The PDK used here is ASAP7 with modified .lib files: the timing, capacitance and power values were changed, while the .lef, .gds and wire RC files are unchanged. All results below are for the modified .lib, and differ from what the original PDK gives.

## src/rtl/alu_seq_pkg.sv

```systemverilog
// Shared definitions for the ALU command sequencer:
// opcodes, FSM encoding and command record sizing.
package alu_seq_pkg;

  localparam logic [2:0] OP_AND     = 3'd0;
  localparam logic [2:0] OP_OR      = 3'd1;
  localparam logic [2:0] OP_XOR     = 3'd2;
  localparam logic [2:0] OP_ADD     = 3'd3;
  localparam logic [2:0] OP_SUB     = 3'd4;
  localparam logic [2:0] OP_MUL     = 3'd5;
  localparam logic [2:0] OP_DIV     = 3'd6;
  localparam logic [2:0] OP_ILLEGAL = 3'b111;

  typedef enum logic [2:0] {
    S_IDLE,
    S_LOAD,
    S_START,
    S_WAIT,
    S_RESP
  } state_t;

  // op + x + y + a_div, tag appended
  localparam int CMD_BASE_W = 27;

  function automatic int cmd_w(input int tag_w);
    return CMD_BASE_W + tag_w;
  endfunction

endpackage

```

## src/rtl/alu_cmd_fifo.sv

```systemverilog
// In-order command FIFO, power-of-two depth, extra level bit
// to tell full from empty.
module alu_cmd_fifo #(
  parameter int W     = 8,
  parameter int DEPTH = 4
) (
  input  logic                     clk,
  input  logic                     rst,
  input  logic                     push,
  input  logic                     pop,
  input  logic [W-1:0]             din,
  output logic [W-1:0]             dout,
  output logic                     full,
  output logic                     empty,
  output logic [$clog2(DEPTH):0]   level
);

  localparam int AW = $clog2(DEPTH);

  logic [W-1:0]  mem [DEPTH];
  logic [AW-1:0] wp;
  logic [AW-1:0] rp;
  logic          push_e;
  logic          pop_e;

  assign full   = (level == (AW+1)'(DEPTH));
  assign empty  = (level == '0);
  assign push_e = push && !full;
  assign pop_e  = pop && !empty;
  assign dout   = mem[rp];

  always_ff @(posedge clk) begin
    if (push_e) mem[wp] <= din;
  end

  always_ff @(posedge clk or posedge rst) begin
    if (rst) begin
      wp    <= '0;
      rp    <= '0;
      level <= '0;
    end else begin
      if (push_e) wp <= wp + 1'b1;
      if (pop_e)  rp <= rp + 1'b1;
      unique case ({push_e, pop_e})
        2'b10:   level <= level + 1'b1;
        2'b01:   level <= level - 1'b1;
        default: level <= level;
      endcase
    end
  end

endmodule

```

## src/rtl/alu_cmd_sequencer.sv

```systemverilog
// Front-end for the ALU: queues commands, drives the
// BEGIN/END handshake, returns tagged results.
module alu_cmd_sequencer
  import alu_seq_pkg::*;
#(
  parameter int DEPTH   = 4,
  parameter int TIMEOUT = 63,
  parameter int TAG_W   = 4
) (
  input  logic                   clk,
  input  logic                   reset,
  input  logic                   cmd_valid,
  output logic                   cmd_ready,
  input  logic [2:0]             cmd_op,
  input  logic [7:0]             cmd_x,
  input  logic [7:0]             cmd_y,
  input  logic [7:0]             cmd_a_div,
  input  logic [TAG_W-1:0]       cmd_tag,
  output logic                   alu_resetn,
  output logic                   alu_begin,
  output logic [2:0]             alu_op,
  output logic [7:0]             alu_x,
  output logic [7:0]             alu_y,
  output logic [7:0]             alu_a_divide,
  input  logic                   alu_end,
  input  logic [15:0]            alu_out,
  output logic                   rsp_valid,
  input  logic                   rsp_ready,
  output logic [15:0]            rsp_data,
  output logic [TAG_W-1:0]       rsp_tag,
  output logic                   rsp_err,
  output logic                   busy,
  output logic [$clog2(DEPTH):0] fifo_level
);

  localparam int CW = cmd_w(TAG_W);
  localparam int TW = $clog2(TIMEOUT + 1);

  state_t           state;
  state_t           state_n;
  logic             pop;
  logic             push;
  logic             full;
  logic             empty;
  logic [CW-1:0]    din;
  logic [CW-1:0]    dout;
  logic [2:0]       op_q;
  logic [7:0]       x_q;
  logic [7:0]       y_q;
  logic [7:0]       a_q;
  logic [TAG_W-1:0] tag_q;
  logic [TW-1:0]    cnt;
  logic             expired;

  assign push = cmd_valid && !full;
  assign din  = {cmd_op, cmd_a_div, cmd_x, cmd_y, cmd_tag};

  alu_cmd_fifo #(
    .W     (CW),
    .DEPTH (DEPTH)
  ) u_fifo (
    .clk   (clk),
    .rst   (reset),
    .push  (push),
    .pop   (pop),
    .din   (din),
    .dout  (dout),
    .full  (full),
    .empty (empty),
    .level (fifo_level)
  );

  assign expired = (cnt == TW'(TIMEOUT - 1));

  always_ff @(posedge clk or posedge reset) begin
    if (reset) state <= S_IDLE;
    else       state <= state_n;
  end

  always_comb begin
    state_n = state;
    pop     = 1'b0;
    unique case (state)
      S_IDLE: begin
        if (!empty) begin
          pop     = 1'b1;
          state_n = S_LOAD;
        end
      end
      S_LOAD: begin
        if (op_q == OP_ILLEGAL) state_n = S_RESP;
        else                    state_n = S_START;
      end
      S_START: state_n = S_WAIT;
      S_WAIT: begin
        if (alu_end || expired) state_n = S_RESP;
      end
      S_RESP: begin
        if (rsp_ready) state_n = S_IDLE;
      end
      default: state_n = S_IDLE;
    endcase
  end

  always_ff @(posedge clk or posedge reset) begin
    if (reset) begin
      op_q     <= '0;
      x_q      <= '0;
      y_q      <= '0;
      a_q      <= '0;
      tag_q    <= '0;
      cnt      <= '0;
      rsp_data <= '0;
      rsp_err  <= 1'b0;
    end else begin
      if (pop) {op_q, a_q, x_q, y_q, tag_q} <= dout;
      if (state == S_START)     cnt <= '0;
      else if (state == S_WAIT) cnt <= cnt + 1'b1;
      if (state == S_LOAD && op_q == OP_ILLEGAL) begin
        rsp_data <= '0;
        rsp_err  <= 1'b1;
      end
      // END wins over a timeout landing in the same cycle
      if (state == S_WAIT) begin
        if (alu_end) begin
          rsp_data <= alu_out;
          rsp_err  <= 1'b0;
        end else if (expired) begin
          rsp_data <= '0;
          rsp_err  <= 1'b1;
        end
      end
    end
  end

  assign cmd_ready    = !full;
  assign alu_resetn   = !reset && (state != S_LOAD);
  assign alu_begin    = (state == S_START);
  assign alu_op       = op_q;
  assign alu_x        = x_q;
  assign alu_y        = y_q;
  assign alu_a_divide = a_q;
  assign rsp_valid    = (state == S_RESP);
  assign rsp_tag      = tag_q;
  assign busy         = (state != S_IDLE) || !empty;

endmodule

```

## config.mk

```make
export PLATFORM = asap7
export DESIGN_NAME = alu_cmd_sequencer
export DESIGN_NICKNAME = d
export VERILOG_FILES = /design/src/rtl/alu_seq_pkg.sv /design/src/rtl/alu_cmd_fifo.sv /design/src/rtl/alu_cmd_sequencer.sv
export SDC_FILE = /design/constraint.sdc
export NUM_CORES = 1
export LEC_CHECK = 0
export BUFFER_PORTS_ARGS = -buffer_cell BUFx2_ASAP7_75t_R
export CELL_PAD_IN_SITES_DETAIL_PLACEMENT = 0
export CELL_PAD_IN_SITES_GLOBAL_PLACEMENT = 2
export CORE_MARGIN = 1.2
export CORE_UTILIZATION = 39
export CORNER = TC
export DETAILED_ROUTE_END_ITERATION = 10
export GPL_TIMING_DRIVEN = 1
export PLACE_DENSITY = 0.92
export SKIP_CTS_REPAIR_TIMING = 1
export SYNTH_ARGS = -nofsm -noshare
export SYNTH_HDL_FRONTEND = slang
export SYNTH_SLANG_ARGS = --single-unit
export TC_NLDM_LIB_FILES = /design/modified/asap7sc7p5t_AO_RVT_TT_nldm_211120.lib /design/modified/asap7sc7p5t_INVBUF_RVT_TT_nldm_220122.lib /design/modified/asap7sc7p5t_OA_RVT_TT_nldm_211120.lib /design/modified/asap7sc7p5t_SIMPLE_RVT_TT_nldm_211120.lib /design/modified/asap7sc7p5t_SEQ_RVT_TT_nldm_220123.lib
```

## constraint.sdc

```tcl
# times in ps, capacitances in fF
create_clock -name clk -period 470 [get_ports clk]
set_input_delay 47 -clock clk [delete_from_list [all_inputs] [get_ports clk]]
set_output_delay 47 -clock clk [all_outputs]
set_load 3 [all_outputs]
```

## asap7_excerpts/config.mk

```make
# Some lines of asap7/config.mk
# The design's config.mk overrides what is set with ?=.
export DONT_USE_CELLS          = *x1p*_ASAP7* *xp*_ASAP7*
export DONT_USE_CELLS          += SDF* ICG*
export IO_PLACER_H             ?= M4
export IO_PLACER_V             ?= M5
export PLACE_DENSITY ?= 0.60
export MIN_ROUTING_LAYER       ?= M2
export MIN_CLK_ROUTING_LAYER   ?= M4
export MAX_ROUTING_LAYER       ?= M7
```

## asap7_excerpts/tech.lef

```lef
# Some lines of asap7/lef/asap7_tech_1x_201209.lef
LAYER M2
  TYPE ROUTING ;
  DIRECTION HORIZONTAL ;
  WIDTH 0.018 ;
  PITCH 0.045 0.036 ;
END M2
LAYER M3
  TYPE ROUTING ;
  DIRECTION VERTICAL ;
  PITCH 0.036 ;
  WIDTH 0.018 ;
END M3
LAYER M4
  TYPE ROUTING ;
  DIRECTION HORIZONTAL ;
  PITCH 0.048 ;
  WIDTH 0.024 ;
END M4
LAYER M5
  TYPE ROUTING ;
  DIRECTION VERTICAL ;
  PITCH 0.048 ;
  WIDTH 0.024 ;
END M5
LAYER M6
  TYPE ROUTING ;
  DIRECTION HORIZONTAL ;
  PITCH 0.064 ;
  WIDTH 0.032 ;
END M6
LAYER M7
  TYPE ROUTING ;
  DIRECTION VERTICAL ;
  PITCH 0.064 ;
  WIDTH 0.032 ;
  TYPE ROUTING ;
  DIRECTION VERTICAL ;
END M7
# Some lines of asap7/lef/asap7sc7p5t_28_R_1x_220121a.lef
SITE asap7sc7p5t
  CLASS CORE ;
  SIZE 0.054 BY 0.270 ;
END asap7sc7p5t
```

## asap7_excerpts/setRC.tcl

```tcl
# Some lines of asap7/setRC.tcl
# Resistance in kohm and capacitance in fF, per um of wire. Final timing uses extracted values instead.
set_layer_rc -layer M2 -resistance 4.62311E-02 -capacitance 1.84542E-01
set_layer_rc -layer M3 -resistance 3.63251E-02 -capacitance 1.53955E-01
set_layer_rc -layer M4 -resistance 2.03083E-02 -capacitance 1.89434E-01
set_layer_rc -layer M5 -resistance 1.93005E-02 -capacitance 1.71593E-01
set_layer_rc -layer M6 -resistance 1.18619E-02 -capacitance 1.76146E-01
set_layer_rc -layer M7 -resistance 1.25311E-02 -capacitance 1.47030E-01
set_wire_rc -signal -resistance 3.23151E-02 -capacitance 1.73323E-01
set_wire_rc -clock -resistance 5.13971E-02 -capacitance 1.44549E-01
```

## asap7_excerpts/modified/cells.lib

```liberty
/* modified .lib (not the original values) */
/* An excerpt, not the whole library; the values are the modified ones that the flow read. It holds,
   for a selection of cell families, the type with the most total area after synthesis of run 1.
   Some cells of the worst setup path after synthesis of run 1 are included. Some of that path's
   arcs have their delay table, with only the index points near the path's slews and loads. Where
   several tables fit an arc's edges, the slowest sets its delay; tables that set no delay on this
   path are left out. The other tables are samples, cut to their first index points. Units and
   nominal conditions, the same in each file, are given once. Other cells, attributes and tables are
   omitted. */
/* /design/modified/asap7sc7p5t_AO_RVT_TT_nldm_211120.lib (modified) */
library (asap7sc7p5t_AO_RVT_TT_nldm_211120) {
  delay_model : table_lookup;
  capacitive_load_unit (1,ff);
  leakage_power_unit : "1pW";
  time_unit : "1ps";
  voltage_unit : "1V";
  nom_voltage : 0.7;
  lu_table_template (delay_template_7x7_x1) {
    variable_1 : input_net_transition;
    variable_2 : total_output_net_capacitance;
  }
  power_lut_template (power_template_7x7_x1) {
    variable_1 : input_transition_time;
    variable_2 : total_output_net_capacitance;
  }
  cell (AO21x1_ASAP7_75t_R) {
    area : 0.08748;
    leakage_power () {
      value : 86.1464;
    }
    pin (Y) {
      direction : output;
      function : "(A1 * A2) + (B)";
      internal_power () {
        related_pin : "B";
        when : "(!A1 * !A2)";
        rise_power (power_template_7x7_x1) {
          index_1 ("5, 10");
          index_2 ("0.72, 1.44, 2.88");
          values ( \
            "0.082879, 0.0862033, 0.0889249", \
            "0.0794678, 0.0826043, 0.085426" \
          );
        }
      }
    }
    pin (A1) {
      direction : input;
      capacitance : 0.66723;
    }
    pin (A2) {
      direction : input;
      capacitance : 0.684024;
    }
    pin (B) {
      direction : input;
      capacitance : 0.684884;
    }
  }
  cell (AO221x1_ASAP7_75t_R) {
    area : 0.1458;
    pin (Y) {
      direction : output;
      function : "(A1 * A2) + (B1 * B2) + (C)";
      timing () {
        related_pin : "B2";
        timing_sense : positive_unate;
        timing_type : combinational;
        when : "(A1 * !A2 * B1 * !C)";
        cell_fall (delay_template_7x7_x1) {
          index_1 ("5, 10, 20");
          index_2 ("0.72, 1.44");
          values ( \
            "30.7793, 34.8143", \
            "32.1747, 36.2018", \
            "35.369, 39.4025" \
          );
        }
      }
    }
    pin (A1) {
      direction : input;
      capacitance : 0.566292;
    }
    pin (A2) {
      direction : input;
      capacitance : 0.525127;
    }
    pin (B1) {
      direction : input;
      capacitance : 0.621403;
    }
    pin (B2) {
      direction : input;
      capacitance : 0.581945;
    }
    pin (C) {
      direction : input;
      capacitance : 0.57799;
    }
  }
}
/* /design/modified/asap7sc7p5t_INVBUF_RVT_TT_nldm_220122.lib (modified) */
library (asap7sc7p5t_INVBUF_RVT_TT_nldm_211120) {
  lu_table_template (delay_template_7x7_x1) {
    variable_1 : input_net_transition;
    variable_2 : total_output_net_capacitance;
  }
  cell (BUFx12f_ASAP7_75t_R) {
    area : 0.26244;
    pin (Y) {
      direction : output;
      function : "A";
      timing () {
        related_pin : "A";
        timing_sense : positive_unate;
        timing_type : combinational;
        cell_fall (delay_template_7x7_x1) {
          index_1 ("10, 20");
          index_2 ("5.76, 11.52");
          values ( \
            "18.8463, 21.3078", \
            "22.4874, 24.9399" \
          );
        }
      }
    }
    pin (A) {
      direction : input;
      capacitance : 2.08516;
    }
  }
  cell (BUFx2_ASAP7_75t_R) {
    area : 0.0729;
    leakage_power () {
      value : 124.148;
    }
    pin (Y) {
      direction : output;
      function : "A";
    }
    pin (A) {
      direction : input;
      capacitance : 0.475508;
    }
  }
  cell (BUFx6f_ASAP7_75t_R) {
    area : 0.1458;
    pin (Y) {
      direction : output;
      function : "A";
      timing () {
        related_pin : "A";
        timing_sense : positive_unate;
        timing_type : combinational;
        cell_fall (delay_template_7x7_x1) {
          index_1 ("10, 20, 40");
          index_2 ("2.88, 5.76, 11.52");
          values ( \
            "18.3932, 20.7336, 24.6517", \
            "22.1108, 24.4181, 28.3366", \
            "28.3646, 30.7864, 34.841" \
          );
        }
      }
    }
    pin (A) {
      direction : input;
      capacitance : 1.07055;
    }
  }
  cell (INVx1_ASAP7_75t_R) {
    area : 0.04374;
    leakage_power () {
      value : 31.7185;
    }
    pin (Y) {
      direction : output;
      function : "!A";
      timing () {
        related_pin : "A";
        timing_sense : negative_unate;
        timing_type : combinational;
        cell_rise (delay_template_7x7_x1) {
          index_1 ("5, 10, 20");
          index_2 ("0.72, 1.44, 2.88");
          values ( \
            "10.3607, 14.7619, 23.3633", \
            "13.049, 17.4239, 25.9693", \
            "17.3898, 22.9029, 31.7469" \
          );
        }
      }
    }
    pin (A) {
      direction : input;
      capacitance : 0.657124;
    }
  }
}
/* /design/modified/asap7sc7p5t_OA_RVT_TT_nldm_211120.lib (modified) */
library (asap7sc7p5t_OA_RVT_TT_nldm_211120) {
  lu_table_template (delay_template_7x7_x1) {
    variable_1 : input_net_transition;
    variable_2 : total_output_net_capacitance;
  }
  cell (OA21x2_ASAP7_75t_R) {
    area : 0.10206;
    leakage_power () {
      value : 92.4674;
    }
    pin (Y) {
      direction : output;
      function : "(A1 * B) + (A2 * B)";
    }
    pin (A1) {
      direction : input;
      capacitance : 0.671168;
    }
    pin (A2) {
      direction : input;
      capacitance : 0.707718;
    }
    pin (B) {
      direction : input;
      capacitance : 0.692911;
    }
  }
  cell (OA31x2_ASAP7_75t_R) {
    area : 0.2187;
    pin (Y) {
      direction : output;
      function : "(A1 * B1) + (A2 * B1) + (A3 * B1)";
      timing () {
        related_pin : "A3";
        timing_sense : positive_unate;
        timing_type : combinational;
        cell_fall (delay_template_7x7_x1) {
          index_1 ("20, 40");
          index_2 ("1.44, 2.88");
          values ( \
            "32.4917, 36.6236", \
            "38.5082, 42.7614" \
          );
        }
      }
    }
    pin (A1) {
      direction : input;
      capacitance : 1.06692;
    }
    pin (A2) {
      direction : input;
      capacitance : 1.07244;
    }
    pin (A3) {
      direction : input;
      capacitance : 1.287;
    }
    pin (B1) {
      direction : input;
      capacitance : 0.607178;
    }
  }
  cell (OAI21x1_ASAP7_75t_R) {
    area : 0.11664;
    pin (Y) {
      direction : output;
      function : "(!A1 * !A2) + (!B)";
      timing () {
        related_pin : "A2";
        timing_sense : negative_unate;
        timing_type : combinational;
        cell_rise (delay_template_7x7_x1) {
          index_1 ("10, 20");
          index_2 ("0.72, 1.44, 2.88");
          values ( \
            "13.6784, 17.0058, 23.6143", \
            "16.5652, 20.1342, 26.7416" \
          );
        }
      }
    }
    pin (A1) {
      direction : input;
      capacitance : 1.346;
    }
    pin (A2) {
      direction : input;
      capacitance : 1.15252;
    }
    pin (B) {
      direction : input;
      capacitance : 1.51333;
    }
  }
}
/* /design/modified/asap7sc7p5t_SIMPLE_RVT_TT_nldm_211120.lib (modified) */
library (asap7sc7p5t_SIMPLE_RVT_TT_nldm_211120) {
  lu_table_template (delay_template_7x7_x1) {
    variable_1 : input_net_transition;
    variable_2 : total_output_net_capacitance;
  }
  power_lut_template (power_template_7x7_x1) {
    variable_1 : input_transition_time;
    variable_2 : total_output_net_capacitance;
  }
  cell (AND3x1_ASAP7_75t_R) {
    area : 0.08748;
    leakage_power () {
      value : 55.418;
    }
    pin (Y) {
      direction : output;
      function : "(A * B * C)";
      timing () {
        related_pin : "A";
        timing_sense : positive_unate;
        timing_type : combinational;
        cell_rise (delay_template_7x7_x1) {
          index_1 ("5, 10");
          index_2 ("0.72, 1.44, 2.88");
          values ( \
            "25.4077, 29.7953, 37.2989", \
            "26.9108, 31.3533, 38.7707" \
          );
        }
      }
      internal_power () {
        related_pin : "C";
        rise_power (power_template_7x7_x1) {
          index_1 ("5, 10");
          index_2 ("0.72, 1.44, 2.88");
          values ( \
            "0.0528824, 0.0551892, 0.0576686", \
            "0.0511434, 0.0533445, 0.0558388" \
          );
        }
      }
    }
    pin (A) {
      direction : input;
      capacitance : 0.62514;
    }
    pin (B) {
      direction : input;
      capacitance : 0.586196;
    }
    pin (C) {
      direction : input;
      capacitance : 0.585427;
    }
  }
  cell (NAND2x1_ASAP7_75t_R) {
    area : 0.08748;
    leakage_power () {
      value : 48.3548;
    }
    pin (Y) {
      direction : output;
      function : "(!A) + (!B)";
      timing () {
        related_pin : "A";
        timing_sense : negative_unate;
        timing_type : combinational;
        cell_rise (delay_template_7x7_x1) {
          index_1 ("5, 10, 20");
          index_2 ("0.72, 1.44, 2.88");
          values ( \
            "13.594, 17.4771, 25.0509", \
            "15.8412, 19.8517, 27.4002", \
            "20.6334, 24.5684, 32.2104" \
          );
        }
      }
    }
    pin (A) {
      direction : input;
      capacitance : 1.00999;
    }
    pin (B) {
      direction : input;
      capacitance : 1.01014;
    }
  }
  cell (NOR2x1_ASAP7_75t_R) {
    area : 0.08748;
    leakage_power () {
      value : 67.2915;
    }
    pin (Y) {
      direction : output;
      function : "(!A * !B)";
      timing () {
        related_pin : "A";
        timing_sense : negative_unate;
        timing_type : combinational;
        cell_rise (delay_template_7x7_x1) {
          index_1 ("5, 10, 20");
          index_2 ("0.72, 1.44, 2.88");
          values ( \
            "13.9592, 18.179, 26.4922", \
            "16.2207, 20.4739, 28.8302", \
            "19.8113, 24.544, 32.9452" \
          );
        }
      }
    }
    pin (A) {
      direction : input;
      capacitance : 1.01137;
    }
    pin (B) {
      direction : input;
      capacitance : 1.02735;
    }
  }
  cell (OR3x1_ASAP7_75t_R) {
    area : 0.08748;
    leakage_power () {
      value : 53.3447;
    }
    pin (Y) {
      direction : output;
      function : "(A) + (B) + (C)";
    }
    pin (A) {
      direction : input;
      capacitance : 0.567849;
    }
    pin (B) {
      direction : input;
      capacitance : 0.53094;
    }
    pin (C) {
      direction : input;
      capacitance : 0.531214;
    }
  }
  cell (OR4x1_ASAP7_75t_R) {
    area : 0.10206;
    pin (Y) {
      direction : output;
      function : "(A) + (B) + (C) + (D)";
      timing () {
        related_pin : "D";
        timing_sense : positive_unate;
        timing_type : combinational;
        cell_fall (delay_template_7x7_x1) {
          index_1 ("10, 20, 40");
          index_2 ("1.44, 2.88, 5.76");
          values ( \
            "60.5271, 70.094, 86.1198", \
            "63.2607, 72.8267, 88.8424", \
            "68.1912, 77.7087, 93.7194" \
          );
        }
      }
    }
    pin (A) {
      direction : input;
      capacitance : 0.572328;
    }
    pin (B) {
      direction : input;
      capacitance : 0.529781;
    }
    pin (C) {
      direction : input;
      capacitance : 0.525866;
    }
    pin (D) {
      direction : input;
      capacitance : 0.544543;
    }
  }
  cell (TIEHIx1_ASAP7_75t_R) {
    area : 0.04374;
    leakage_power () {
      value : 0.499795;
    }
    pin (H) {
      direction : output;
      function : "1";
    }
  }
  cell (XNOR2x2_ASAP7_75t_R) {
    area : 0.16038;
    leakage_power () {
      value : 113.538;
    }
    pin (Y) {
      direction : output;
      function : "(A * B) + (!A * !B)";
      timing () {
        related_pin : "A";
        timing_sense : positive_unate;
        timing_type : combinational;
        when : "B";
        cell_rise (delay_template_7x7_x1) {
          index_1 ("5, 10, 20");
          index_2 ("1.44, 2.88, 5.76");
          values ( \
            "25.4723, 29.7711, 37.1535", \
            "26.8153, 31.1136, 38.4975", \
            "29.4304, 33.7144, 41.0708" \
          );
        }
      }
    }
    pin (A) {
      direction : input;
      capacitance : 1.17691;
    }
    pin (B) {
      direction : input;
      capacitance : 1.13782;
    }
  }
}
/* /design/modified/asap7sc7p5t_SEQ_RVT_TT_nldm_220123.lib (modified) */
library (asap7sc7p5t_SEQ_RVT_TT_nldm_220123) {
  lu_table_template (delay_template_7x7) {
    variable_1 : input_net_transition;
    variable_2 : total_output_net_capacitance;
  }
  power_lut_template (passive_power_template_7x1) {
    variable_1 : input_transition_time;
  }
  cell (DFFASRHQNx1_ASAP7_75t_R) {
    area : 0.37908;
    pin (QN) {
      direction : output;
      function : "IQN";
      timing () {
        related_pin : "CLK";
        timing_sense : non_unate;
        timing_type : rising_edge;
        cell_fall (delay_template_7x7) {
          index_1 ("5, 10, 20");
          index_2 ("0.72, 1.44");
          values ( \
            "75.3355, 83.7115", \
            "77.8, 86.1954", \
            "82.6347, 91.0323" \
          );
        }
      }
    }
    pin (CLK) {
      direction : input;
      capacitance : 0.421238;
    }
    pin (D) {
      direction : input;
      capacitance : 0.511128;
    }
    pin (RESETN) {
      direction : input;
      capacitance : 0.673209;
    }
    pin (SETN) {
      direction : input;
      capacitance : 0.9823;
    }
    ff (IQN,IQNN) {
      clear : "!SETN";
      clocked_on : "CLK";
      next_state : "!D";
      preset : "!RESETN";
    }
  }
  cell (DFFHQNx1_ASAP7_75t_R) {
    area : 0.2916;
    leakage_power () {
      value : 165.411;
    }
    pin (QN) {
      direction : output;
      function : "IQN";
    }
    pin (CLK) {
      direction : input;
      capacitance : 0.43201;
      internal_power () {
        when : "(!D * !QN)";
        fall_power (passive_power_template_7x1) {
          index_1 ("5, 10, 20");
          values ( \
            "0.292657, 0.290907, 0.287898" \
          );
        }
      }
    }
    pin (D) {
      direction : input;
      capacitance : 0.508528;
    }
    ff (IQN,IQNN) {
      clocked_on : "CLK";
      next_state : "!D";
    }
  }
}
```

# results with the modified .lib
# ---- Cells and area after synthesis of run 1, for the excerpt's cell types
# cell n area_um2
set synth_cell_usage {}
lappend synth_cell_usage {DFFHQNx1 124 36.158}
lappend synth_cell_usage {DFFASRHQNx1 64 24.261}
lappend synth_cell_usage {AND3x1 146 12.772}
lappend synth_cell_usage {AO21x1 137 11.985}
lappend synth_cell_usage {INVx1 189 8.267}
lappend synth_cell_usage {NAND2x1 74 6.474}
lappend synth_cell_usage {OA21x2 52 5.307}
lappend synth_cell_usage {BUFx2 70 5.103}
lappend synth_cell_usage {AO221x1 20 2.916}
lappend synth_cell_usage {OR3x1 17 1.487}
lappend synth_cell_usage {XNOR2x2 7 1.123}
lappend synth_cell_usage {NOR2x1 5 0.437}
lappend synth_cell_usage {OR4x1 4 0.408}
lappend synth_cell_usage {OAI21x1 3 0.350}
lappend synth_cell_usage {BUFx6f 2 0.292}
lappend synth_cell_usage {BUFx12f 1 0.262}
lappend synth_cell_usage {OA31x2 1 0.219}
lappend synth_cell_usage {TIEHIx1 1 0.044}
lappend synth_cell_usage {{other types (17)} 79 8.952}
lappend synth_cell_usage {total 996 126.817}

# ---- Worst setup path after synthesis of run 1, arc by arc
# OpenSTA, ideal clock, no wires.
dict set report synth_path_start {
  kind {flip-flop to flip-flop}
  launch_clk_at_ps 0.0
}
# cell pins edge_in_out input_transition_ps load_cap_fF arc_delay_ps
set synth_arcs {}
lappend synth_arcs {DFFASRHQNx1 {CLK to QN} {rise to fall} 0.0 1.07 76.9}
lappend synth_arcs {BUFx6f {A to Y} {fall to fall} 35.1 4.42 28.1}
lappend synth_arcs {OR4x1 {D to Y} {fall to fall} 11.0 1.82 63.3}
lappend synth_arcs {OA31x2 {A3 to Y} {fall to fall} 31.9 2.11 38.0}
lappend synth_arcs {AO221x1 {B2 to Y} {fall to fall} 18.4 1.07 36.8}
lappend synth_arcs {BUFx6f {A to Y} {fall to fall} 16.3 7.55 24.3}
lappend synth_arcs {BUFx12f {A to Y} {fall to fall} 13.9 7.97 21.2}
lappend synth_arcs {OAI21x1 {A2 to Y} {fall to rise} 10.4 0.51 12.8}
dict set report synth_capture {
  arrival_ps 301.5
  required_time_ps 429.6
  path_slack_ps 128.1
}

# results with the modified .lib
==> results of run 1 <==
flip-flops by register name, summed over array words and instances (netlist names), 2 cells and up:
register      count
rsp_tag           4
alu_a_divide      8
u_fifo.rp         2
u_fifo.mem      124
cnt               6
u_fifo.wp         2
alu_op            3
alu_y             8
rsp_data         16
alu_x             8
state             3
u_fifo.level      3
power groups by stage:
stage	sequential, uW	combinational, uW	clock (uW)
after global routing	561	1200	322
after floorplan	538	969	0
after CTS	549	1130	307
after global placement	555	1120	0
final	548	1120	304
after detailed placement	557	1120	0
stage by stage:
stage | hold WS (ps) | area, um^2
5_1_grt | 1.853 | 146.8
3_5_place_dp | 83.75 | 137.7
3_3_place_gp | 81.13 | 137.7
4_1_cts | -14.57 | 143.3
6_report | -0.5375 | 146.8
2_1_floorplan | 67.04 | 129.6
layout make-up:
type                            count  area [um^2]
Fill cell                        1684        173.7
Inverter                          191        8.442
Multi-Input combinational cell    538        51.88
Clock inverter                     14        1.779
Tie cell                           64        2.799
Tap cell                          132        3.849
Clock buffer                       18        3.805
Sequential cell                   188        60.42
Timing Repair Buffer              181        13.81
layer usage:
metal	part of all wire, %	routed length (um)
M7	0	0
M4	9.6	266
M2	42	1178
M3	46	1282
M5	1.8	49
M6	0	0
worst max-delay path by stage:
stage / startpoint / endpoint / slack [ps] / cells after the start
after floorplan: cnt[4] / state[0] / 128 / 7
after global placement: u_fifo.level[0] / u_fifo.mem[1][11] / 69 / 5
after detailed placement: u_fifo.level[0] / u_fifo.mem[1][16] / 66 / 5
after CTS: u_fifo.level[0] / u_fifo.mem[1][20] / 66 / 5
after global routing: u_fifo.level[0] / u_fifo.mem[1][18] / 49 / 5
final: u_fifo.level[0] / u_fifo.mem[1][18] / 62 / 5
critical path, delay by kind of cell (launching register included):
| kind | cells | cell delay (ps) |
|---|---|---|
| DFF | 1 | 116 |
| and+or+nand+nor | 2 | 94 |
| AOI/OAI and AO/OA | 2 | 104 |
| buffers and inverters | 1 | 64 |
kinds of logic (layout without fill, tap and decap cells):
group,after synthesis,after routing,synth area share [%]
other,1,64,0.03449
DFF,188,188,47.64
xor gates and xnor gates,7,7,0.8853
AOI/OAI and AO/OA,274,274,22.04
buffers and inverters,269,404,11.42
and+or+nand+nor,257,257,17.98
layout by cell type (no fill, tap or decap), types with 2 or more instances in the layout:
cell / n
AND2x2: 2
OA211x2: 30
BUFx3: 22
AND3x2: 2
INVx4: 2
AO21x1: 137
XNOR2x2: 7
OA21x2: 52
AO221x1: 20
DFFHQNx1: 124
INVx1: 187
NOR2x1: 5
BUFx10: 16
AND3x1: 146
INVx2: 4
DFFASRHQNx1: 64
CKINVDCx5p33: 2
OR4x1: 4
OAI21x1: 3
AO32x1: 18
BUFx2: 155
TIEHIx1: 64
INVx6: 2
OR2x2: 2
AO21x2: 8
OR3x1: 17
BUFx6f: 4
NAND2x1: 74
AOI21x1: 2
INVx3: 2
INVx5: 6
==> results.sh, run 1 <==
export IMPL_outcome="finished, violations left"
export IMPL_violations="hold timing"
export IMPL_h_tree_depth=4
export IMPL_synth_flop_cell="DFFHQNx1"
export IMPL_ir_drop_v=0.006673
export IMPL_post_synth_num_cell_types=35
export IMPL_slowest_stage="DFFASRHQNx1"
export IMPL_worstMarginPinSlew_ps=195.9
export IMPL_gr_usage_m4_pct=2.129
export IMPL_clock_sinks=188
export IMPL_placementRows=66
export IMPL_clkLatencyLatePin_ps=87
export IMPL_synthArstFlopShare_pct=34.04
export IMPL_min_period_ps=408.3
export IMPL_crit_required_ps=538
export IMPL_yosysTopAreaCellShare_pct=28.51
export IMPL_power_total_uw=1977
export IMPL_core_um2=320.4
export IMPL_maxCapViolCount=0
export IMPL_initial_core_util_pct=39.58
export IMPL_num_vias=9279
export IMPL_gr_max_usage_layer="M2"
export IMPL_remaining_drc_errors=0
export IMPL_leakage_uw=0.07748
export IMPL_yosysMostFrequentCell="INVx1"
export IMPL_p_int_uw=983.1
export IMPL_grt_ovfl_total=0
export IMPL_final_nets=1233
export IMPL_yosys_area_top_type="DFFHQNx1"
export IMPL_finalClockSkew_ps=5.816
export IMPL_r2r_end="u_fifo.mem[1][18]"
export IMPL_syn_area_um2=126.8
export IMPL_utilization_pct=45.80
export IMPL_finalMaxSlewViolations=0
export IMPL_viasPerCell=6.998
export IMPL_report_final_setup_viol=0
export IMPL_yosysWarnings=1
export IMPL_timing_rr_start="u_fifo.level[0]"
export IMPL_hold_violations=6
export IMPL_slew_headroom_pct=38.79
export IMPL_syn_inst=996
export IMPL_die_y_um=20.43
export IMPL_use_m3_pct=15.30
export IMPL_place_worst_setup_slack_ps=65.60
export IMPL_cts_buffers=17
export IMPL_start_kind="flip-flop"
export IMPL_grt_pass1_wl_um=4285
export IMPL_die_w_um=20.43
export IMPL_r2r_slack_ps=62
export IMPL_area_delta_synth_final_pct=15.74
export IMPL_syn_avg_cell_area_um2=0.1273
export IMPL_hold_class="input pin to asynchronous set/reset pin"
export IMPL_pwr_share_seq_pct=27.7
export IMPL_ys_seq_elements=188
export IMPL_die_area_um2=417.5
export IMPL_use_m2_pct=20.12
export IMPL_drtIter0Drc=238
export IMPL_clkPwrFrac_pct=15.4
export IMPL_grt_setup_unrepaired="no"
export IMPL_drt_total_wl_um=2776
export IMPL_layoutNonFillerInstCount=1326
export IMPL_wl_per_cell_um=2.094
export IMPL_path_class="flip-flop to flip-flop"
export IMPL_clk_pin_slew_worst_paths_ps=20
export IMPL_fmax_mhz=2449
export IMPL_endpoint_kind="flip-flop"
export IMPL_whs_ps=-0.5375
export IMPL_crit_chain="NAND2x1 -> OA211x2 -> BUFx3 -> AND3x1 -> AO21x1"
export IMPL_p_switching_uw=993.9
export IMPL_drive_above_1_share_pct=27.14
export IMPL_fin_tns_setup_ps=0
export IMPL_synth_area_leaders="DFFHQNx1, DFFASRHQNx1, AND3x1"
export IMPL_num_io_pins=108
export IMPL_grt_usage_pct=8.047
export IMPL_grt_pass1_vias=8149
export IMPL_io_buffers=107
export IMPL_dr_pass1_iters=4
export IMPL_cp_max_fo=27
export IMPL_cts_root_buffer="BUFx4"
export IMPL_n_antenna_cell=0
export IMPL_p_per_area_nw_per_um2=13470
export IMPL_hpwl_um=1742
export IMPL_cts_path_max_buffers=2
export IMPL_power_frac_comb_pct=56.9
export IMPL_cts_tree="built"
export IMPL_finalCritPeriodShare_pct=86.86
export IMPL_max_stage_delay_ps=116
export IMPL_routabilityCongestion=0.5436
export IMPL_worstRegToRegCells=5
export IMPL_synthTopCellsByCount="INVx1, AND3x1, AO21x1"
export IMPL_place_inst=1246
export IMPL_grt_max_degree=66
export IMPL_ys_seq_area_share_pct=47.64
export IMPL_antenna_left=0
export IMPL_netSwitchingFraction_pct=50.27
export IMPL_setup_ws_ps=61.74
export IMPL_cp_arrival_ps=476
Power figures use the tool's default switching activity.
==> inputs of run 2 (changes only) <==
--- a/config.mk
+++ b/config.mk
@@ -8,6 +8,7 @@
 export BUFFER_PORTS_ARGS = -buffer_cell BUFx2_ASAP7_75t_R
 export CELL_PAD_IN_SITES_DETAIL_PLACEMENT = 0
 export CELL_PAD_IN_SITES_GLOBAL_PLACEMENT = 2
+export CORE_ASPECT_RATIO = 1.2
 export CORE_MARGIN = 1.2
 export CORE_UTILIZATION = 39
 export CORNER = TC
# results with the modified .lib
==> run 2 against run 1 <==
Net effect:
- the flow now finishes without violations
- register-to-register slack better by 26 ps
- power is 0.32% higher
- sequential cell count stayed put
- setup slack better by 22 ps
- count of clock-buffer cells in the layout is 7 higher
- critical path type is now flip-flop to output port
==> results.sh, run 2 (synthesized netlist as in run 1, its figures left out) <==
export IMPL_fillCellCount=1699
export IMPL_clock_sinks=188
export IMPL_cp_top_family="buffers and inverters"
export IMPL_hold_violations=0
export IMPL_ir_drop_v=0.005147
export IMPL_cts_buffers=17
export IMPL_drive_above_1_share_pct=27.26
export IMPL_final_nets=1235
export IMPL_slew_headroom_pct=36.41
export IMPL_drt_total_wl_um=2793
export IMPL_place_inst=1259
export IMPL_clk_pin_slew_worst_paths_ps=19
export IMPL_max_stage_delay_ps=94
export IMPL_num_io_pins=108
export IMPL_grt_pass1_wl_um=4293
export IMPL_finalCritPeriodShare_pct=82.23
export IMPL_initial_core_util_pct=39.74
export IMPL_drtIter0Drc=245
export IMPL_die_area_um2=417.8
export IMPL_hold_class="input pin to flip-flop"
export IMPL_path_buf_inv=3
export IMPL_finalClockSkew_ps=6.593
export IMPL_layout_cells_most_common="INVx1"
export IMPL_fin_tns_setup_ps=0
export IMPL_crit_chain="BUFx3 -> INVx2 -> AND3x1 -> NOR2x1 -> BUFx2"
export IMPL_min_period_ps=386.5
export IMPL_antenna_left=0
export IMPL_fmax_mhz=2587
export IMPL_grt_ovfl_total=0
export IMPL_largest_reg_flops=124
export IMPL_clkLatencyLatePin_ps=87
export IMPL_hold_depth=5
export IMPL_die_y_um=22.15
export IMPL_layout_common_cells="INVx1, BUFx2, AND3x1"
export IMPL_cp_max_fo=9
export IMPL_h_tree_depth=4
export IMPL_grt_pass1_vias=8126
export IMPL_r2r_slack_ps=88
export IMPL_core_um2=319.1
export IMPL_io_buffers=107
export IMPL_grt_setup_unrepaired="no"
export IMPL_report_final_setup_viol=0
export IMPL_layoutNonFillerInstCount=1340
export IMPL_die_w_um=18.86
export IMPL_placementRows=72
export IMPL_largestRegisters="u_fifo.mem x124, rsp_data x16"
export IMPL_wl_per_cell_um=2.084
export IMPL_crit_required_ps=423
export IMPL_n_antenna_cell=0
export IMPL_cp_arrival_ps=339
export IMPL_path_class="flip-flop to output port"
export IMPL_p_per_area_nw_per_um2=13480
export IMPL_remaining_drc_errors=0
export IMPL_viasPerCell=6.881
export IMPL_slowest_stage="DFFASRHQNx1"
export IMPL_leakage_uw=0.07833
export IMPL_endpoint_kind="output port"
export IMPL_area_delta_synth_final_pct=16.04
export IMPL_grt_max_degree=77
export IMPL_start_kind="flip-flop"
export IMPL_finalMaxSlewViolations=0
export IMPL_dr_pass1_iters=4
export IMPL_routabilityCongestion=0.5256
export IMPL_maxCapViolCount=0
export IMPL_num_vias=9221
export IMPL_cp_depth=5
export IMPL_cts_tree="built"
export IMPL_cts_path_max_buffers=2
export IMPL_worstRegToRegCells=5
export IMPL_hpwl_um=1767
export IMPL_worstMarginPinSlew_ps=203.5
export IMPL_outcome="completed"
export IMPL_top_register="u_fifo.mem"
export IMPL_grt_usage_pct=8.007
export IMPL_cts_root_buffer="BUFx4"
## run 2: changes by cell type in the layout (fill, tap and decap cells not counted), sizes merged
| cell | delta |
|---|---|
| INV | -5 |
| CKINVDC | -2 |
| BUF | +9 |
## run 2: through the flow
stage	hold slack (ps)	util (%)	worst slack [ps]	total power (uW)	area (um^2)
final	11.26	46.11	83.52	1983	147.2
after CTS	-21.72	44.99	79.62	1990	143.6
after detailed placement	77.26	43.27	86.67	1680	138.1
after global routing	9.586	46.11	67.99	2080	147.2
after global placement	77.55	43.27	89.13	1675	138.1
after floorplan	67.04	-	128.1	1507	129.6
## run 2: final timing paths
path                                       from                to
worst max-delay path                   state[0]        alu_resetn
worst min-delay path                  rsp_ready          state[2]
worst max register to register  u_fifo.level[0]  u_fifo.mem[2][7]
worst min register to register          rsp_err           rsp_err
max in group asynchronous                 reset          alu_y[3]
min in group asynchronous                 reset          state[2]
## run 2: routing by layer
layer | share of wire [%] | GRT usage (%) | routed length [um] | up-vias
M7 | 0 | 0 | 0 | -
M2 | 42 | 18.87 | 1178 | 5115
M1 | - | - | - | 3602
M6 | 0 | 0 | 0 | 0
M5 | 1.9 | 1.873 | 53 | 0
M4 | 7.7 | 2.107 | 215 | 60
M3 | 48 | 16.13 | 1346 | 444
## run 2: cell type report
cell class / instances / area (um^2) / share of cell area (%)
clock inverters: 7 / 0.6561 / 0.4459
multi-input cells: 538 / 51.88 / 35.25
flip-flops and latches: 188 / 60.42 / 41.06
inverters: 191 / 8.442 / 5.737
clock buffers: 25 / 4.855 / 3.299
repair buffers: 183 / 13.91 / 9.452
tie cells: 64 / 2.799 / 1.902
well taps: 144 / 4.199 / 2.853
## run 2: power by group
part | internal, uW | switching [uW] | total (uW)
combinational | 427 | 702 | 1130
sequential | 438 | 109 | 546
clock | 138 | 170 | 308
## run 2: tightest hold or removal path, cell delays in order
cell,delay (ps)
BUFx2,14
INVx1,10
AND4x1,22
INVx1,16
OAI21x1,10
==> inputs of run 3 (changes only) <==
==> constraint.sdc (replaced) <==
# times in ps, capacitances in fF
create_clock -name clk -period 360 [get_ports clk]
set_input_delay 36 -clock clk [delete_from_list [all_inputs] [get_ports clk]]
set_output_delay 36 -clock clk [all_outputs]
set_load 3 [all_outputs]
# results with the modified .lib
==> run 3 against run 2 <==
Net effect:
- the flow now finishes with violations (setup timing)
- sequential share of layout area decreased by 0.78 points
- worst hold slack got worse by 6.1 ps
- first-iteration DRC count decreased by 3.3%
- utilization increased by 0.90 points
- cell count increased by 2.2%
- sequential cell count unchanged
- global-route usage about the same
- sequential power increased by 30%
- routed wire length increased by 1.3%
- via count increased by 1.3%
- critical endpoint is now alu_x[7]
- largest cell class unchanged
- highest routed layer unchanged
==> results.sh, run 3 (synthesized netlist as in run 1, its figures left out) <==
export IMPL_dr_pass1_iters=4
export IMPL_r2r_end="alu_x[7]"
export IMPL_timing_rr_start="state[0]"
export IMPL_die_area_um2=417.8
export IMPL_grt_max_degree=45
export IMPL_endpoint_kind="flip-flop"
export IMPL_largest_reg_flops=124
export IMPL_crit_required_ps=435
export IMPL_grt_pass1_wl_um=4338
export IMPL_antenna_left=0
export IMPL_worstMarginPinSlew_ps=158.2
export IMPL_fin_tns_setup_ps=-4.456
export IMPL_initial_core_util_pct=39.74
export IMPL_area_delta_synth_final_pct=18.29
export IMPL_path_common_cell="BUFx3"
export IMPL_grt_pass1_vias=8167
export IMPL_clkLatencyLatePin_ps=87
export IMPL_finalMaxSlewViolations=0
export IMPL_multi_input_area_um2=52.05
export IMPL_p_switching_uw=1300
export IMPL_largestRegisters="u_fifo.mem x124, rsp_data x16"
export IMPL_die_y_um=22.15
export IMPL_cts_tree="built"
export IMPL_maxCapViolCount=0
export IMPL_layout_cells_most_common="INVx1"
export IMPL_path_buf_inv=4
export IMPL_num_io_pins=108
export IMPL_die_w_um=18.86
export IMPL_worstRegToRegCells=8
export IMPL_cp_top_family="simple AND/OR/NAND/NOR gates"
export IMPL_cts_root_buffer="BUFx4"
export IMPL_h_tree_depth=4
export IMPL_layout_common_cells="INVx1, BUFx2, AND3x1"
export IMPL_hold_depth=4
export IMPL_placementRows=72
export IMPL_r2r_slack_ps=-1
export IMPL_wl_m4_um=254
export IMPL_setup_ws_ps=-1.453
export IMPL_drt_total_wl_um=2829
export IMPL_p_per_area_nw_per_um2=17510
export IMPL_crit_chain="BUFx3 -> BUFx3 -> NAND3x1 -> NOR2x2 -> BUFx3 -> BUFx6f -> AND3x1 -> AO221x1"
export IMPL_ir_drop_v=0.006416
export IMPL_report_final_setup_viol=4
export IMPL_violations="setup timing"
export IMPL_final_nets=1264
export IMPL_slew_headroom_pct=50.55
export IMPL_stdcell_area_um2=150.0
export IMPL_top_register="u_fifo.mem"
export IMPL_cts_path_max_buffers=2
export IMPL_routabilityCongestion=0.5208
export IMPL_n_antenna_cell=0
export IMPL_clk_pin_slew_worst_paths_ps=20
export IMPL_start_kind="flip-flop"
export IMPL_hold_violations=0
export IMPL_hp_start="cmd_a_div[5]"
export IMPL_slowest_stage="DFFASRHQNx1"
export IMPL_clkPwrFrac_pct=14.3
export IMPL_cp_arrival_ps=436
export IMPL_outcome="finished, violations left"
export IMPL_fillCellCount=1761
export IMPL_io_buffers=107
export IMPL_top_layer_used="M5"
export IMPL_fmax_mhz=2767
export IMPL_netSwitchingFraction_pct=49.47
export IMPL_wl_m3_um=1398
export IMPL_finalCritPeriodShare_pct=100.4
export IMPL_power_frac_comb_pct=58.6
export IMPL_grt_setup_unrepaired="yes"
export IMPL_p_int_uw=1327
export IMPL_whs_ps=5.210
export IMPL_hold_class="input pin to flip-flop"
export IMPL_regArea_um2=60.42
export IMPL_hold_end="u_fifo.mem[3][25]"
export IMPL_max_stage_delay_ps=95
export IMPL_wl_per_cell_um=2.066
export IMPL_drive_above_1_share_pct=29.14
export IMPL_hpwl_um=1839
export IMPL_grt_ovfl_total=0
export IMPL_core_um2=319.1
export IMPL_pwr_share_seq_pct=27.1
export IMPL_leakage_uw=0.08200
export IMPL_num_vias=9344
export IMPL_cts_buffers=17
export IMPL_clock_sinks=188
export IMPL_viasPerCell=6.825
export IMPL_min_period_ps=361.5
export IMPL_drtIter0Drc=237
export IMPL_dpl_cell_area_um2=140.3
export IMPL_wl_m2_um=1127
export IMPL_path_class="flip-flop to flip-flop"
export IMPL_remaining_drc_errors=0
export IMPL_finalClockSkew_ps=6.928
export IMPL_grt_usage_pct=8.046
export IMPL_cp_max_fo=15
==> run 3: cell count changes in the layout (fill, tap and decap cells not counted), sizes merged <==
| cell | change |
|---|---|
| BUF | +25 |
| INV | +4 |
==> run 3: final cells by class <==
type,count,area share [%]
inverters,191,5.637
tie cells,64,1.866
clock inverters,11,0.5929
flip-flops and latches,188,40.28
multi-input cells,538,34.70
repair buffers,212,11.44
well taps,144,2.799
clock buffers,21,2.692
==> run 3: power groups by stage <==
stage	sequential, uW	clock, uW	combinational [uW]
6_report	711	376	1540
5_1_grt	726	399	1630
4_1_cts	712	382	1520
3_5_place_dp	721	0	1510
3_3_place_gp	719	0	1500
2_1_floorplan	703	0	1260
==> run 3: worst reg2reg max path: cells and delay by family, from the launching register on <==
kind            cells  stage delay [ps]
flops               1               95
simple gates        3              116
compound gates      1               33
buf+inv             4              106
==> run 3: worst max-delay path by stage <==
| stage | to | slack [ps] | from | cells past startpoint |
|---|---|---|---|---|
| floorplan | state[0] | 18 | cnt[4] | 7 |
| finish | alu_x[7] | -1 | state[0] | 8 |
| global route | alu_resetn | -8 | state[0] | 6 |
| global placement | u_fifo.rp[1] | 20 | state[1] | 4 |
| CTS | alu_resetn | -27 | state[0] | 6 |
| detailed placement | u_fifo.rp[1] | 14 | state[1] | 4 |
==> run 3: through the flow <==
step	util [%]	power, uW	std cells	worst slack (ps)
3_3_place_gp	43.98	2224	1279	19.67
6_report	47.01	2627	1369	-1.453
5_1_grt	47.01	2756	1369	-7.962
3_5_place_dp	43.98	2233	1279	14.37
4_1_cts	45.52	2611	1311	-27.33
2_1_floorplan	-	1968	1059	18.11
==> run 3: metal layers <==
| metal | track usage (%) | vias to the layer above |
|---|---|---|
| M6 | 0 | 0 |
| M2 | 18.71 | 5142 |
| M7 | 0 | - |
| M3 | 16.49 | 487 |
| M1 | - | 3660 |
| M5 | 1.641 | 0 |
| M4 | 2.254 | 55 |
